--- config.mk ---
export PLATFORM = ihp-sg13g2
export DESIGN_NAME = stage_nhead_seq
export DESIGN_NICKNAME = d
export VERILOG_FILES = /design/src/rtl/stage_nhead_seq.sv
export SDC_FILE = /design/constraint.sdc
export NUM_CORES = 1
export LEC_CHECK = 0
export ABC_AREA = 1
export BUFFER_PORTS_ARGS = -buffer_cell sg13g2_buf_2
export CAP_MARGIN = 15
export CORE_MARGIN = 20
export CORE_UTILIZATION = 55
export DETAILED_ROUTE_END_ITERATION = 16
export PLACE_DENSITY_LB_ADDON = 0.1
export SLEW_MARGIN = 0
export SYNTH_ARGS = -nofsm -noshare
export SYNTH_HDL_FRONTEND = slang
export SYNTH_SLANG_ARGS = --single-unit
--- constraint.sdc ---
create_clock -name clk -period 8.24 [get_ports clk]
set_input_delay 0.412 -clock clk [delete_from_list [all_inputs] [get_ports clk]]
set_output_delay 0.412 -clock clk [all_outputs]
set_load 0.01 [all_outputs]
--- src/rtl/stage_nhead_seq.sv ---
// One transformer-like stage: sequences N_HEAD external attention heads over a token,
// adds the first residual, runs MLP_LAYERS scalar MLP layers, then adds the second residual.
module stage_nhead_seq #(
  parameter int unsigned DATA_W     = 16,
  parameter int unsigned N_HEAD     = 4,
  parameter int unsigned MLP_LAYERS = 2,
  parameter int unsigned FRAC       = 8
) (
  input  logic                         clk,
  input  logic                         rstn,
  input  logic                         in_valid,
  output logic                         in_ready,
  input  logic [DATA_W-1:0]            in_data,
  output logic                         head_start,
  output logic [((N_HEAD > 1) ? $clog2(N_HEAD) : 1)-1:0] head_sel,
  output logic [DATA_W-1:0]            head_in,
  input  logic                         head_done,
  input  logic [DATA_W-1:0]            head_data,
  input  logic [MLP_LAYERS*DATA_W-1:0] mlp_w,
  input  logic [MLP_LAYERS*DATA_W-1:0] mlp_b,
  output logic                         out_valid,
  input  logic                         out_ready,
  output logic [DATA_W-1:0]            out_data,
  output logic                         busy,
  output logic                         end_s
);

  localparam int unsigned SEL_W = (N_HEAD > 1) ? $clog2(N_HEAD) : 1;
  localparam int unsigned LAY_W = (MLP_LAYERS > 1) ? $clog2(MLP_LAYERS) : 1;
  // Wide enough for a full signed product plus a bias without wrap.
  localparam int unsigned BIG_W = 2 * DATA_W + 2;

  localparam logic signed [BIG_W-1:0] SAT_MAX = {{(BIG_W-DATA_W+1){1'b0}}, {(DATA_W-1){1'b1}}};
  localparam logic signed [BIG_W-1:0] SAT_MIN = {{(BIG_W-DATA_W+1){1'b1}}, {(DATA_W-1){1'b0}}};

  typedef enum logic [2:0] {
    S_IDLE, S_HEAD_REQ, S_HEAD_WAIT, S_RES, S_MLP, S_OUT
  } state_t;

  state_t state, state_n;

  logic signed [DATA_W-1:0] x, x_n;
  logic signed [DATA_W-1:0] acc, acc_n;
  logic signed [DATA_W-1:0] r, r_n;
  logic signed [DATA_W-1:0] m, m_n;
  logic signed [DATA_W-1:0] out_q, out_n;
  logic [SEL_W-1:0]         idx, idx_n;
  logic [LAY_W-1:0]         layer, layer_n;
  logic                     end_n;

  logic signed [DATA_W-1:0] w_l, b_l;
  logic signed [DATA_W-1:0] head_sum, res_sum, mlp_new, out_sum;

  function automatic logic signed [DATA_W-1:0] sat(input logic signed [BIG_W-1:0] v);
    if (v > SAT_MAX)      sat = SAT_MAX[DATA_W-1:0];
    else if (v < SAT_MIN) sat = SAT_MIN[DATA_W-1:0];
    else                  sat = v[DATA_W-1:0];
  endfunction

  // Datapath arithmetic, all evaluated at BIG_W before clamping.
  always_comb begin
    w_l      = mlp_w[int'(layer)*DATA_W +: DATA_W];
    b_l      = mlp_b[int'(layer)*DATA_W +: DATA_W];
    head_sum = sat(BIG_W'(acc) + BIG_W'($signed(head_data)));
    res_sum  = sat(BIG_W'(acc) + BIG_W'(x));
    mlp_new  = sat(((BIG_W'(m) * BIG_W'(w_l)) >>> FRAC) + BIG_W'(b_l));
    out_sum  = sat(BIG_W'(mlp_new) + BIG_W'(r));
  end

  // Next-state and next-datapath logic.
  always_comb begin
    state_n = state;
    x_n     = x;
    acc_n   = acc;
    r_n     = r;
    m_n     = m;
    out_n   = out_q;
    idx_n   = idx;
    layer_n = layer;
    end_n   = 1'b0;
    case (state)
      S_IDLE: begin
        if (in_valid) begin
          x_n     = $signed(in_data);
          acc_n   = '0;
          idx_n   = '0;
          state_n = S_HEAD_REQ;
        end
      end
      S_HEAD_REQ: state_n = S_HEAD_WAIT;
      S_HEAD_WAIT: begin
        if (head_done) begin
          acc_n = head_sum;
          if (idx == SEL_W'(N_HEAD - 1)) begin
            state_n = S_RES;
          end else begin
            idx_n   = idx + SEL_W'(1);
            state_n = S_HEAD_REQ;
          end
        end
      end
      S_RES: begin
        r_n     = res_sum;
        m_n     = res_sum;
        layer_n = '0;
        state_n = S_MLP;
      end
      S_MLP: begin
        m_n = mlp_new;
        if (layer == LAY_W'(MLP_LAYERS - 1)) begin
          out_n   = out_sum;
          state_n = S_OUT;
        end else begin
          layer_n = layer + LAY_W'(1);
        end
      end
      S_OUT: begin
        if (out_ready) begin
          end_n   = 1'b1;
          state_n = S_IDLE;
        end
      end
      default: state_n = S_IDLE;
    endcase
  end

  // State, datapath and registered handshake outputs.
  always_ff @(posedge clk) begin
    if (rstn) begin
      state      <= S_IDLE;
      x          <= '0;
      acc        <= '0;
      r          <= '0;
      m          <= '0;
      out_q      <= '0;
      idx        <= '0;
      layer      <= '0;
      in_ready   <= 1'b1;
      head_start <= 1'b0;
      out_valid  <= 1'b0;
      busy       <= 1'b0;
      end_s      <= 1'b0;
    end else begin
      state      <= state_n;
      x          <= x_n;
      acc        <= acc_n;
      r          <= r_n;
      m          <= m_n;
      out_q      <= out_n;
      idx        <= idx_n;
      layer      <= layer_n;
      in_ready   <= (state_n == S_IDLE);
      head_start <= (state_n == S_HEAD_REQ);
      out_valid  <= (state_n == S_OUT);
      busy       <= (state_n != S_IDLE);
      end_s      <= end_n;
    end
  end

  assign head_sel = idx;
  assign head_in  = x;
  assign out_data = out_q;

endmodule

==> flow_summary.toml, run 1 <==
[layout]
syn2layout_area_growth_pct = 5.697
fillCellCount = 3553
final_layout_size_suffix_gt1_share_pct = 10.53
postLayoutCellArea_um2 = 34870
insertedDiodeCount = 0
combined_area_of_the_multi_input_logic_cells_um2 = 25600
final_core_util_pct = 59.00
final_nets = 3345
ff_latch_area_um2 = 4460

[clock_network]
cts_hold_buffers = 0
cts.sinks = 91
h-tree-depth = 4
cts_tree = "done"
insertion_delay_ns = 0.29
worst_setup_hold_path_clk_slew_ns = 0.03
postCtsSetupRepairBufs = 0
tritoncts.num_buffers = 17
cts.root.buffer_cell = "sg13g2_buf_8"
cts.path.max_buffers = 2

[place]
detailedPlace.worstSlack_ns = 0.7936
place.detailed.hpwl_um = 61090
routabilityCongestion = 0.5361
postPlaceCellArea_um2 = 34090
portBuffers = 139

[sta]
rsz0062_at_grt = "no"
final.setup.tns_ns = 0
fanout_violations = 1
tightestPinTransition_ns = 0.4284
final.setup_skew_ns = 0.004680
count_of_endpoints_failing_hold_in_the_final_timing_report = 0
finalWorstPathRequiredPeriod_ns = 7.366
setup_viol = 0
max_freq_mhz = 135.8
timing.final.crit_share_pct = 89.39
max_slew_violation_count = 0
max-slew-margin-rel_pct = 82.91
final.setup.worst_slack_ns = 0.8739

[detailed_routing]
avgRoutedWirePerCell_um = 21.56
detail_route.first_pass.iterations = 5
avgViaCountPerCell = 5.621
routed_wirelength_um = 70010
detail_route.drc_violations = 0
total_number_of_vias = 18250
count_of_antenna_violating_nets_left_after_detailed_routing = 0
drt_iter0_drc = 846

[worst_hold_path]
min_path_type = "reg -> reg"

[flow_run]
maxCapViolations = 0

[yosys]
synth-seq-cells = 91
yosysTopAreaCellShare_pct = 13.73
post_synth_inst_count = 3029
synth_simple_gate_area_share_pct = 38.36
synth-seq-area-share_pct = 13.51
postSynth.topFlopCell = "sg13g2_dfrbpq_1"
synth_comb_area_leader = "simple AND/OR/NAND/NOR gates"
synthXorXnorAreaFrac_pct = 25.03
synth_common_cells = "sg13g2_nand2_1, sg13g2_nor2_1, sg13g2_xor2_1"
synth.distinct_cells = 39
netlist_area_um2 = 32990
synth.mux.area_fraction_pct = 0.3574
synthDominantAreaCellType = "sg13g2_xor2_1"
synthesis.area_per_instance_um2 = 10.89
synth_most_common_cell = "sg13g2_nand2_1"
synth_compound_gate_area_share_pct = 13.83
synth_warnings = 1
ys_top_cells_by_area = "sg13g2_xor2_1, sg13g2_dfrbpq_1, sg13g2_nand2_1"

[die]
floorplan.initialDensity_pct = 55.82
die_area_um2 = 81190
die_width_um = 284.9
design.portCount = 140
nWellTaps = 0
design.core.area_um2 = 59110
die_span_y_um = 284.9
floorplan.rows = 64

[power]
worst_ir_drop_vdd_uv = 4096
cellPowerDensity_nw_per_um2 = 61.14
p_leak_nw = 1633

[grt]
grt_pass1_wl_um = 109600
antenna_found_initial = 0
grt-ovfl-total = 0
via_count_of_the_first_global_routing_pass = 18130
grt_start_max_net_pins = 17
global_router_s_overall_resource_usage_pct = 11.15

[setup_path]
worst-path-max-fanout = 8
critical_path.most_common_cell = "sg13g2_nand2_2"
worst-setup-path-type = "reg -> reg"
cp_bufs_invs = 6
setup.worst_path.start_class = "flip-flop"
critical_path.slowest_cell = "sg13g2_dfrbpq_2"
critPathArrivalTime_ns = 7.55
required_ns = 8.42
timing.critical_path.slowest_cell_delay_ns = 0.32
worst_setup_path_end_kind = "flip-flop"
cp_top_family = "simple AND/OR/NAND/NOR gates"

[status]
violations_in_the_final_reports = "fanout limit"
result_of_the_run = "finished, violations left"
per-layer routing:
layer	wire, um	global-route usage [%]	vias to the layer above
Metal3	31600	18.90	376
Metal1	-	-	9875
Metal2	35700	26.14	7999
Metal5	22	0	-
Metal4	2686	0.3042	2
final timing paths:
path | startpoint | slack, ns | end | cells past startpoint
worst max register to register | layer$_SDFFE_PP0P_ | 0.87 | out_data[14]$_SDFFE_PP0P_ | 66
worst min register to register | head_in[10]$_SDFFE_PP0P_ | 0.31 | head_in[10]$_SDFFE_PP0P_ | 2
worst max-delay path | layer$_SDFFE_PP0P_ | 0.87 | out_data[14]$_SDFFE_PP0P_ | 66
worst min-delay path | head_in[10]$_SDFFE_PP0P_ | 0.31 | head_in[10]$_SDFFE_PP0P_ | 2
flip-flops by register name, summed over array words and instances, names as in the netlist, 2 cells and up:
register,cells
acc,16
head_in,16
head_sel,2
m,16
out_data,16
r,16
state,3
logic make-up (layout without fill, tap and decap cells):
| logic type | count (synthesis) | count (layout) |
|---|---|---|
| DFF | 91 | 91 |
| muxes | 6 | 6 |
| and+or+nand+nor | 1534 | 1534 |
| buffers and inverters | 374 | 502 |
| xor gates and xnor gates | 569 | 569 |
| AOI/OAI and AO/OA | 454 | 454 |
| other | 1 | 91 |
layout by cell type, fill, tap and decap left out, drive strengths merged:
cell      n
nand2   663
buf     261
a21o     98
or2      17
nor2b   103
nand2b  130
nand3   152
xor2    312
and2     75
mux2      6
a22oi    20
o21ai    77
dfrbpq   91
nand4     1
nor2    371
inv     241
nor3     11
and3      2
tiehi    91
xnor2   257
a21oi   259
nand3b    9
area by class of cell:
class	instances	area share, %
Inverter	236	3.876
Tie cell	91	1.894
Sequential cell	91	12.79
Multi-Input combinational cell	2563	73.40
Clock buffer	17	2.149
Clock inverter	5	0.07804
Timing Repair Buffer	244	5.811
per-stage QoR:
step           power, mW  hold WS, ns  std cells
6_report           2.132       0.3109       3247
5_1_grt            2.267       0.3062       3247
2_1_floorplan      1.522       0.2834       3119
3_3_place_gp       1.674       0.2954       3225
4_1_cts            2.131       0.3077       3247
3_5_place_dp       1.690       0.3059       3225
worst reg2reg max path: cells and delay by family, from the launching register on:
kind / cells / stage delay, ns
AND/OR/NAND/NOR: 46 / 3.52
XOR/XNOR: 11 / 1.77
buffers and inverters: 6 / 1.22
AO/OA/AOI/OAI: 3 / 0.41
flip-flops: 1 / 0.32
report_power, final:
group          switching [mW]  internal, mW
Sequential             0.0114         0.617
Clock                   0.140         0.292
Combinational           0.636         0.434
Total                   0.787          1.34
timing repair:
| action | in CTS | in global routing |
|---|---|---|
| gates resized for setup | 0 | 3 |
| setup endpoints to repair | 0 | 13 |
| hold endpoints to repair | 0 | 0 |
Power figures use the tool's default switching activity.
==> inputs of run 2 (changes only) <==
==> constraint.sdc (replaced) <==
create_clock -name clk -period 8.2 [get_ports clk]
set_input_delay 0.41 -clock clk [delete_from_list [all_inputs] [get_ports clk]]
set_output_delay 0.41 -clock clk [all_outputs]
set_load 0.01 [all_outputs]
==> flow_summary.toml, run 2 (same netlist as run 1, synthesis figures left out) <==
[status]
result_of_the_run = "finished, violations left"
violations_in_the_final_reports = "fanout limit"

[power]
cellPowerDensity_nw_per_um2 = 61.60
power_frac_comb_pct = 50.3
p_leak_nw = 1631
power_switching_share_pct = 37.07
power_report.internal_total_mw = 1.350
power_frac_seq_pct = 29.3
worst_ir_drop_vdd_uv = 6611
power_switching_mw = 0.7961
power_frac_clock_pct = 20.4

[setup_path]
worst-setup-path-type = "reg -> reg"
timing.critical_path.slowest_cell_delay_ns = 0.29
worst-path-max-fanout = 8
critical_path.most_common_cell = "sg13g2_nand2_2"
setup.worst_path.start_class = "flip-flop"
required_ns = 8.38
critPathArrivalTime_ns = 7.53
worst_setup_path_end_kind = "flip-flop"
critical_path.slowest_cell = "sg13g2_dfrbpq_2"

[detailed_routing]
avgViaCountPerCell = 5.657
metal2_routed_wirelength_after_detailed_routing_um = 35140
metal4RoutedLength_um = 2664
routed_wirelength_um = 70160
drt_iter0_drc = 940
route.top_layer_used = "Metal5"
detail_route.first_pass.iterations = 4
detail_route.drc_violations = 0
avgRoutedWirePerCell_um = 21.61
wl_metal3_um = 32320
total_number_of_vias = 18360
count_of_antenna_violating_nets_left_after_detailed_routing = 0

[sta]
max-slew-margin-rel_pct = 79.96
setup_viol = 0
hold_slack_ns = 0.2666
timing.final.crit_share_pct = 89.62
finalWorstPathRequiredPeriod_ns = 7.349
fanout_violations = 1
final.setup_skew_ns = 0.008933
rsz0062_at_grt = "no"
max_slew_violation_count = 0
count_of_endpoints_failing_hold_in_the_final_timing_report = 0
tightestPinTransition_ns = 0.5025
final.setup.tns_ns = 0
max_freq_mhz = 136.1

[layout]
fillCellCount = 3559
postLayoutCellArea_um2 = 34870
layout.cells.most_common_list = "sg13g2_nand2_1, sg13g2_nor2_1, sg13g2_xor2_1"
layout.cells.most_common = "sg13g2_nand2_1"
syn2layout_area_growth_pct = 5.669
final_core_util_pct = 58.99
insertedDiodeCount = 0
final_nets = 3344
final_layout_size_suffix_gt1_share_pct = 10.51
stdcell_count = 3246

[clock_network]
cts.sinks = 91
tritoncts.num_buffers = 17
h-tree-depth = 4
cts.path.max_buffers = 2
cts_tree = "done"
insertion_delay_ns = 0.30
cts.root.buffer_cell = "sg13g2_buf_8"
worst_setup_hold_path_clk_slew_ns = 0.03
cts_hold_buffers = 0

[grt]
global_router_s_overall_resource_usage_pct = 11.16
grt_start_max_net_pins = 17
via_count_of_the_first_global_routing_pass = 18010
grt-ovfl-total = 0
grt_pass1_wl_um = 109600
antenna_found_initial = 0

[place]
dpl.cell_count = 3224
place.detailed.hpwl_um = 61170
portBuffers = 139
routabilityCongestion = 0.5371
postPlaceCellArea_um2 = 34090

[flow_run]
maxCapViolations = 0

[die]
die_area_um2 = 81190
die_span_y_um = 284.9
nWellTaps = 0
die_width_um = 284.9
floorplan.initialDensity_pct = 55.82
design.portCount = 140
design.core.area_um2 = 59110
floorplan.rows = 64

[worst_hold_path]
min_path_type = "in -> reg"
==> run 2: changes by cell type in the layout (fill, tap and decap cells not counted), sizes merged <==
cell  delta
buf      -1
==> run 2: layout make-up <==
type / count / area (um^2) / share of cell area [%]
clock buffers: 17 / 749.3 / 2.149
inverters: 236 / 1352 / 3.877
flip-flops and latches: 91 / 4460 / 12.79
repair buffers: 243 / 2018 / 5.787
clock inverters: 5 / 27.22 / 0.07806
multi-input cells: 2563 / 25600 / 73.42
tie cells: 91 / 660.4 / 1.894
==> run 2: critical path: cells and delay by family (launching register included) <==
family | cells | cell delay [ns]
and+or+nand+nor | 44 | 3.74
buffers and inverters | 5 | 0.85
AOI/OAI and AO/OA | 1 | 0.10
xor gates and xnor gates | 14 | 2.25
DFF | 1 | 0.29
==> run 2: metal layers <==
layer	vias to the layer above	track usage [%]
Metal1	9855	-
Metal2	8109	26.09
Metal3	394	19.07
Metal4	6	0.1975
Metal5	-	0
==> run 2: power by group through the flow <==
stage	combinational, mW	clock (mW)	sequential [mW]
2_1_floorplan	0.897	0	0.632
3_3_place_gp	1.05	0	0.636
3_5_place_dp	1.06	0	0.636
4_1_cts	1.07	0.443	0.630
5_1_grt	1.19	0.460	0.632
6_report	1.08	0.438	0.630
==> run 2: worst paths after layout <==
check / startpoint / to / slack [ns] / cells after the start
max: layer$_SDFFE_PP0P_ / out_data[11]$_SDFFE_PP0P_ / 0.85 / 64
min: rstn / out_valid$_SDFF_PP0_ / 0.27 / 2
min reg2reg: head_sel[1]$_SDFFE_PP0P_ / head_sel[1]$_SDFFE_PP0P_ / 0.30 / 2
max reg2reg: layer$_SDFFE_PP0P_ / out_data[11]$_SDFFE_PP0P_ / 0.85 / 64
==> run 2: per-stage QoR <==
stage          worst slack, ns  power (mW)
2_1_floorplan            2.261       1.529
3_3_place_gp            0.9592       1.683
3_5_place_dp            0.7772       1.700
4_1_cts                 0.7206       2.147
5_1_grt                0.05550       2.284
6_report                0.8510       2.148
==> run 2: repair_timing <==
item	in CTS	in global routing
setup buffers	0	0
setup endpoints to repair	0	11
endpoints found under the hold margin	0	0
gates resized for setup	0	2
==> inputs of run 3 (changes only) <==
--- a/config.mk
+++ b/config.mk
@@ -6,11 +6,12 @@
 export NUM_CORES = 1
 export LEC_CHECK = 0
 export ABC_AREA = 1
-export BUFFER_PORTS_ARGS = -buffer_cell sg13g2_buf_2
 export CAP_MARGIN = 15
 export CORE_MARGIN = 20
 export CORE_UTILIZATION = 55
+export CTS_BUF_LIST = sg13g2_buf_8
 export DETAILED_ROUTE_END_ITERATION = 16
+export DONT_BUFFER_PORTS = 1
 export PLACE_DENSITY_LB_ADDON = 0.1
 export SLEW_MARGIN = 0
 export SYNTH_ARGS = -nofsm -noshare
==> flow_summary.toml, run 3 (same netlist as run 1, synthesis figures left out) <==
[sta]
final.setup.tns_ns = 0
max_freq_mhz = 135.8
setup_viol = 0
hold_slack_ns = 0.2404
final.setup_skew_ns = 0.004583
rsz0062_at_grt = "no"
count_of_endpoints_failing_hold_in_the_final_timing_report = 0
tightestPinTransition_ns = 0.4150
timing.final.crit_share_pct = 89.82
fanout_violations = 1
max_slew_violation_count = 0
finalWorstPathRequiredPeriod_ns = 7.366
max-slew-margin-rel_pct = 83.45

[power]
p_leak_nw = 1710
power_frac_seq_pct = 32.5
cellPowerDensity_nw_per_um2 = 58.74
power_switching_share_pct = 38.80
power_report.internal_total_mw = 1.192
power_frac_comb_pct = 53.7
report.power.total_mw = 1.950
power_switching_mw = 0.7565
worst_ir_drop_vdd_uv = 3437
power_frac_clock_pct = 13.7

[place]
portBuffers = 0
routabilityCongestion = 0.5383
place.detailed.hpwl_um = 59740

[layout]
final_nets = 3196
fillCellCount = 3643
insertedDiodeCount = 0
syn2layout_area_growth_pct = 0.6047
final_core_util_pct = 56.16
final_layout_size_suffix_gt1_share_pct = 6.585
layout.cells.most_common_list = "sg13g2_nand2_1, sg13g2_nor2_1, sg13g2_xor2_1"
layout.cells.most_common = "sg13g2_nand2_1"

[die]
die_area_um2 = 81190
nWellTaps = 0
design.core.area_um2 = 59110
die_width_um = 284.9
die_span_y_um = 284.9
floorplan.initialDensity_pct = 55.82
design.portCount = 140
floorplan.rows = 64

[clock_network]
cts.sinks = 91
tritoncts.num_buffers = 17
cts.path.max_buffers = 2
h-tree-depth = 4
cts_hold_buffers = 0
worst_setup_hold_path_clk_slew_ns = 0.03
cts.root.buffer_cell = "sg13g2_buf_8"
cts_tree = "done"
insertion_delay_ns = 0.23

[grt]
grt_start_max_net_pins = 58
global_router_s_overall_resource_usage_pct = 10.84
antenna_found_initial = 0
via_count_of_the_first_global_routing_pass = 17420
grt-ovfl-total = 0
grt_pass1_wl_um = 106500

[detailed_routing]
detail_route.drc_violations = 0
metal4RoutedLength_um = 2849
count_of_antenna_violating_nets_left_after_detailed_routing = 0
metal2_routed_wirelength_after_detailed_routing_um = 34430
wl_metal3_um = 31310
detail_route.first_pass.iterations = 5
drt_iter0_drc = 864
avgRoutedWirePerCell_um = 22.14
avgViaCountPerCell = 5.761
total_number_of_vias = 17850
routed_wirelength_um = 68600

[worst_hold_path]
min_path_type = "in -> reg"

[setup_path]
worst_setup_path_end_kind = "flip-flop"
critical_path.most_common_cell = "sg13g2_nand2_2"
setup.worst_path.start_class = "flip-flop"
regToRegSetupSlack_ns = 0.83
required_ns = 8.31
worst-path-max-fanout = 8
critPathArrivalTime_ns = 7.48
timing.critical_path.slowest_cell_delay_ns = 0.30
critical_path.slowest_cell = "sg13g2_dfrbpq_2"
worst-setup-path-type = "reg -> reg"

[flow_run]
maxCapViolations = 0

[status]
result_of_the_run = "finished, violations left"
violations_in_the_final_reports = "fanout limit"
[run 3: cell types whose count changed in the layout (fill, tap and decap cells not counted), sizes merged]
cell and change:
buf -148
[run 3: metal layers]
metal	track usage (%)	share of wire [%]	up-vias
Metal5	0	0.0058	-
Metal4	0.4804	4.2	4
Metal3	18.43	46	408
Metal2	25.16	50	7880
Metal1	-	-	9557
[run 3: cell type report]
class | count | area [um^2] | share of cell area, %
clock buffer | 17 | 401.0 | 1.208
tie | 91 | 660.4 | 1.990
multi-input combinational | 2563 | 25600 | 77.12
sequential | 91 | 4460 | 13.44
inverter | 236 | 1352 | 4.072
clock inverter | 5 | 27.22 | 0.08199
timing repair buffer | 95 | 694.9 | 2.093
[run 3: timing repair]
item / CTS / global route
endpoints found under the setup margin: 0 / 16
gates resized for setup: 0 / 3
setup buffers: 0 / 0
[run 3: stage by stage]
stage | cells | instance area [um^2] | setup slack, ns
global placement | 3076 | 32760 | 0.8227
CTS | 3098 | 33190 | 0.5545
global route | 3098 | 33190 | 0.006934
finish | 3098 | 33190 | 0.8344
floorplan | 3119 | 33650 | 2.261
detailed placement | 3076 | 32760 | 0.5833
[run 3: power groups by stage]
| stage | logic, mW | registers [mW] | clock network, mW |
|---|---|---|---|
| floorplan | 0.897 | 0.632 | 0 |
| global placement | 1.02 | 0.640 | 0 |
| detailed placement | 1.03 | 0.640 | 0 |
| CTS | 1.04 | 0.634 | 0.273 |
| global route | 1.16 | 0.635 | 0.291 |
| finish | 1.05 | 0.634 | 0.268 |
[run 3: worst max-delay path, delay by kind of cell, from the launching register on]
kind	cells	cell delay (ns)
and+or+nand+nor	50	4.01
buffers and inverters	5	0.94
DFF	1	0.30
AOI/OAI and AO/OA	3	0.28
xor gates and xnor gates	11	1.69
[run 3: worst paths after layout]
| check | to | start | cells past startpoint |
|---|---|---|---|
| max | out_data[11]$_SDFFE_PP0P_ | layer$_SDFFE_PP0P_ | 69 |
| min | acc[11]$_SDFFE_PP0P_ | rstn | 1 |
| max reg2reg | out_data[11]$_SDFFE_PP0P_ | layer$_SDFFE_PP0P_ | 69 |
| min reg2reg | r[1]$_SDFFE_PP0P_ | r[1]$_SDFFE_PP0P_ | 2 |
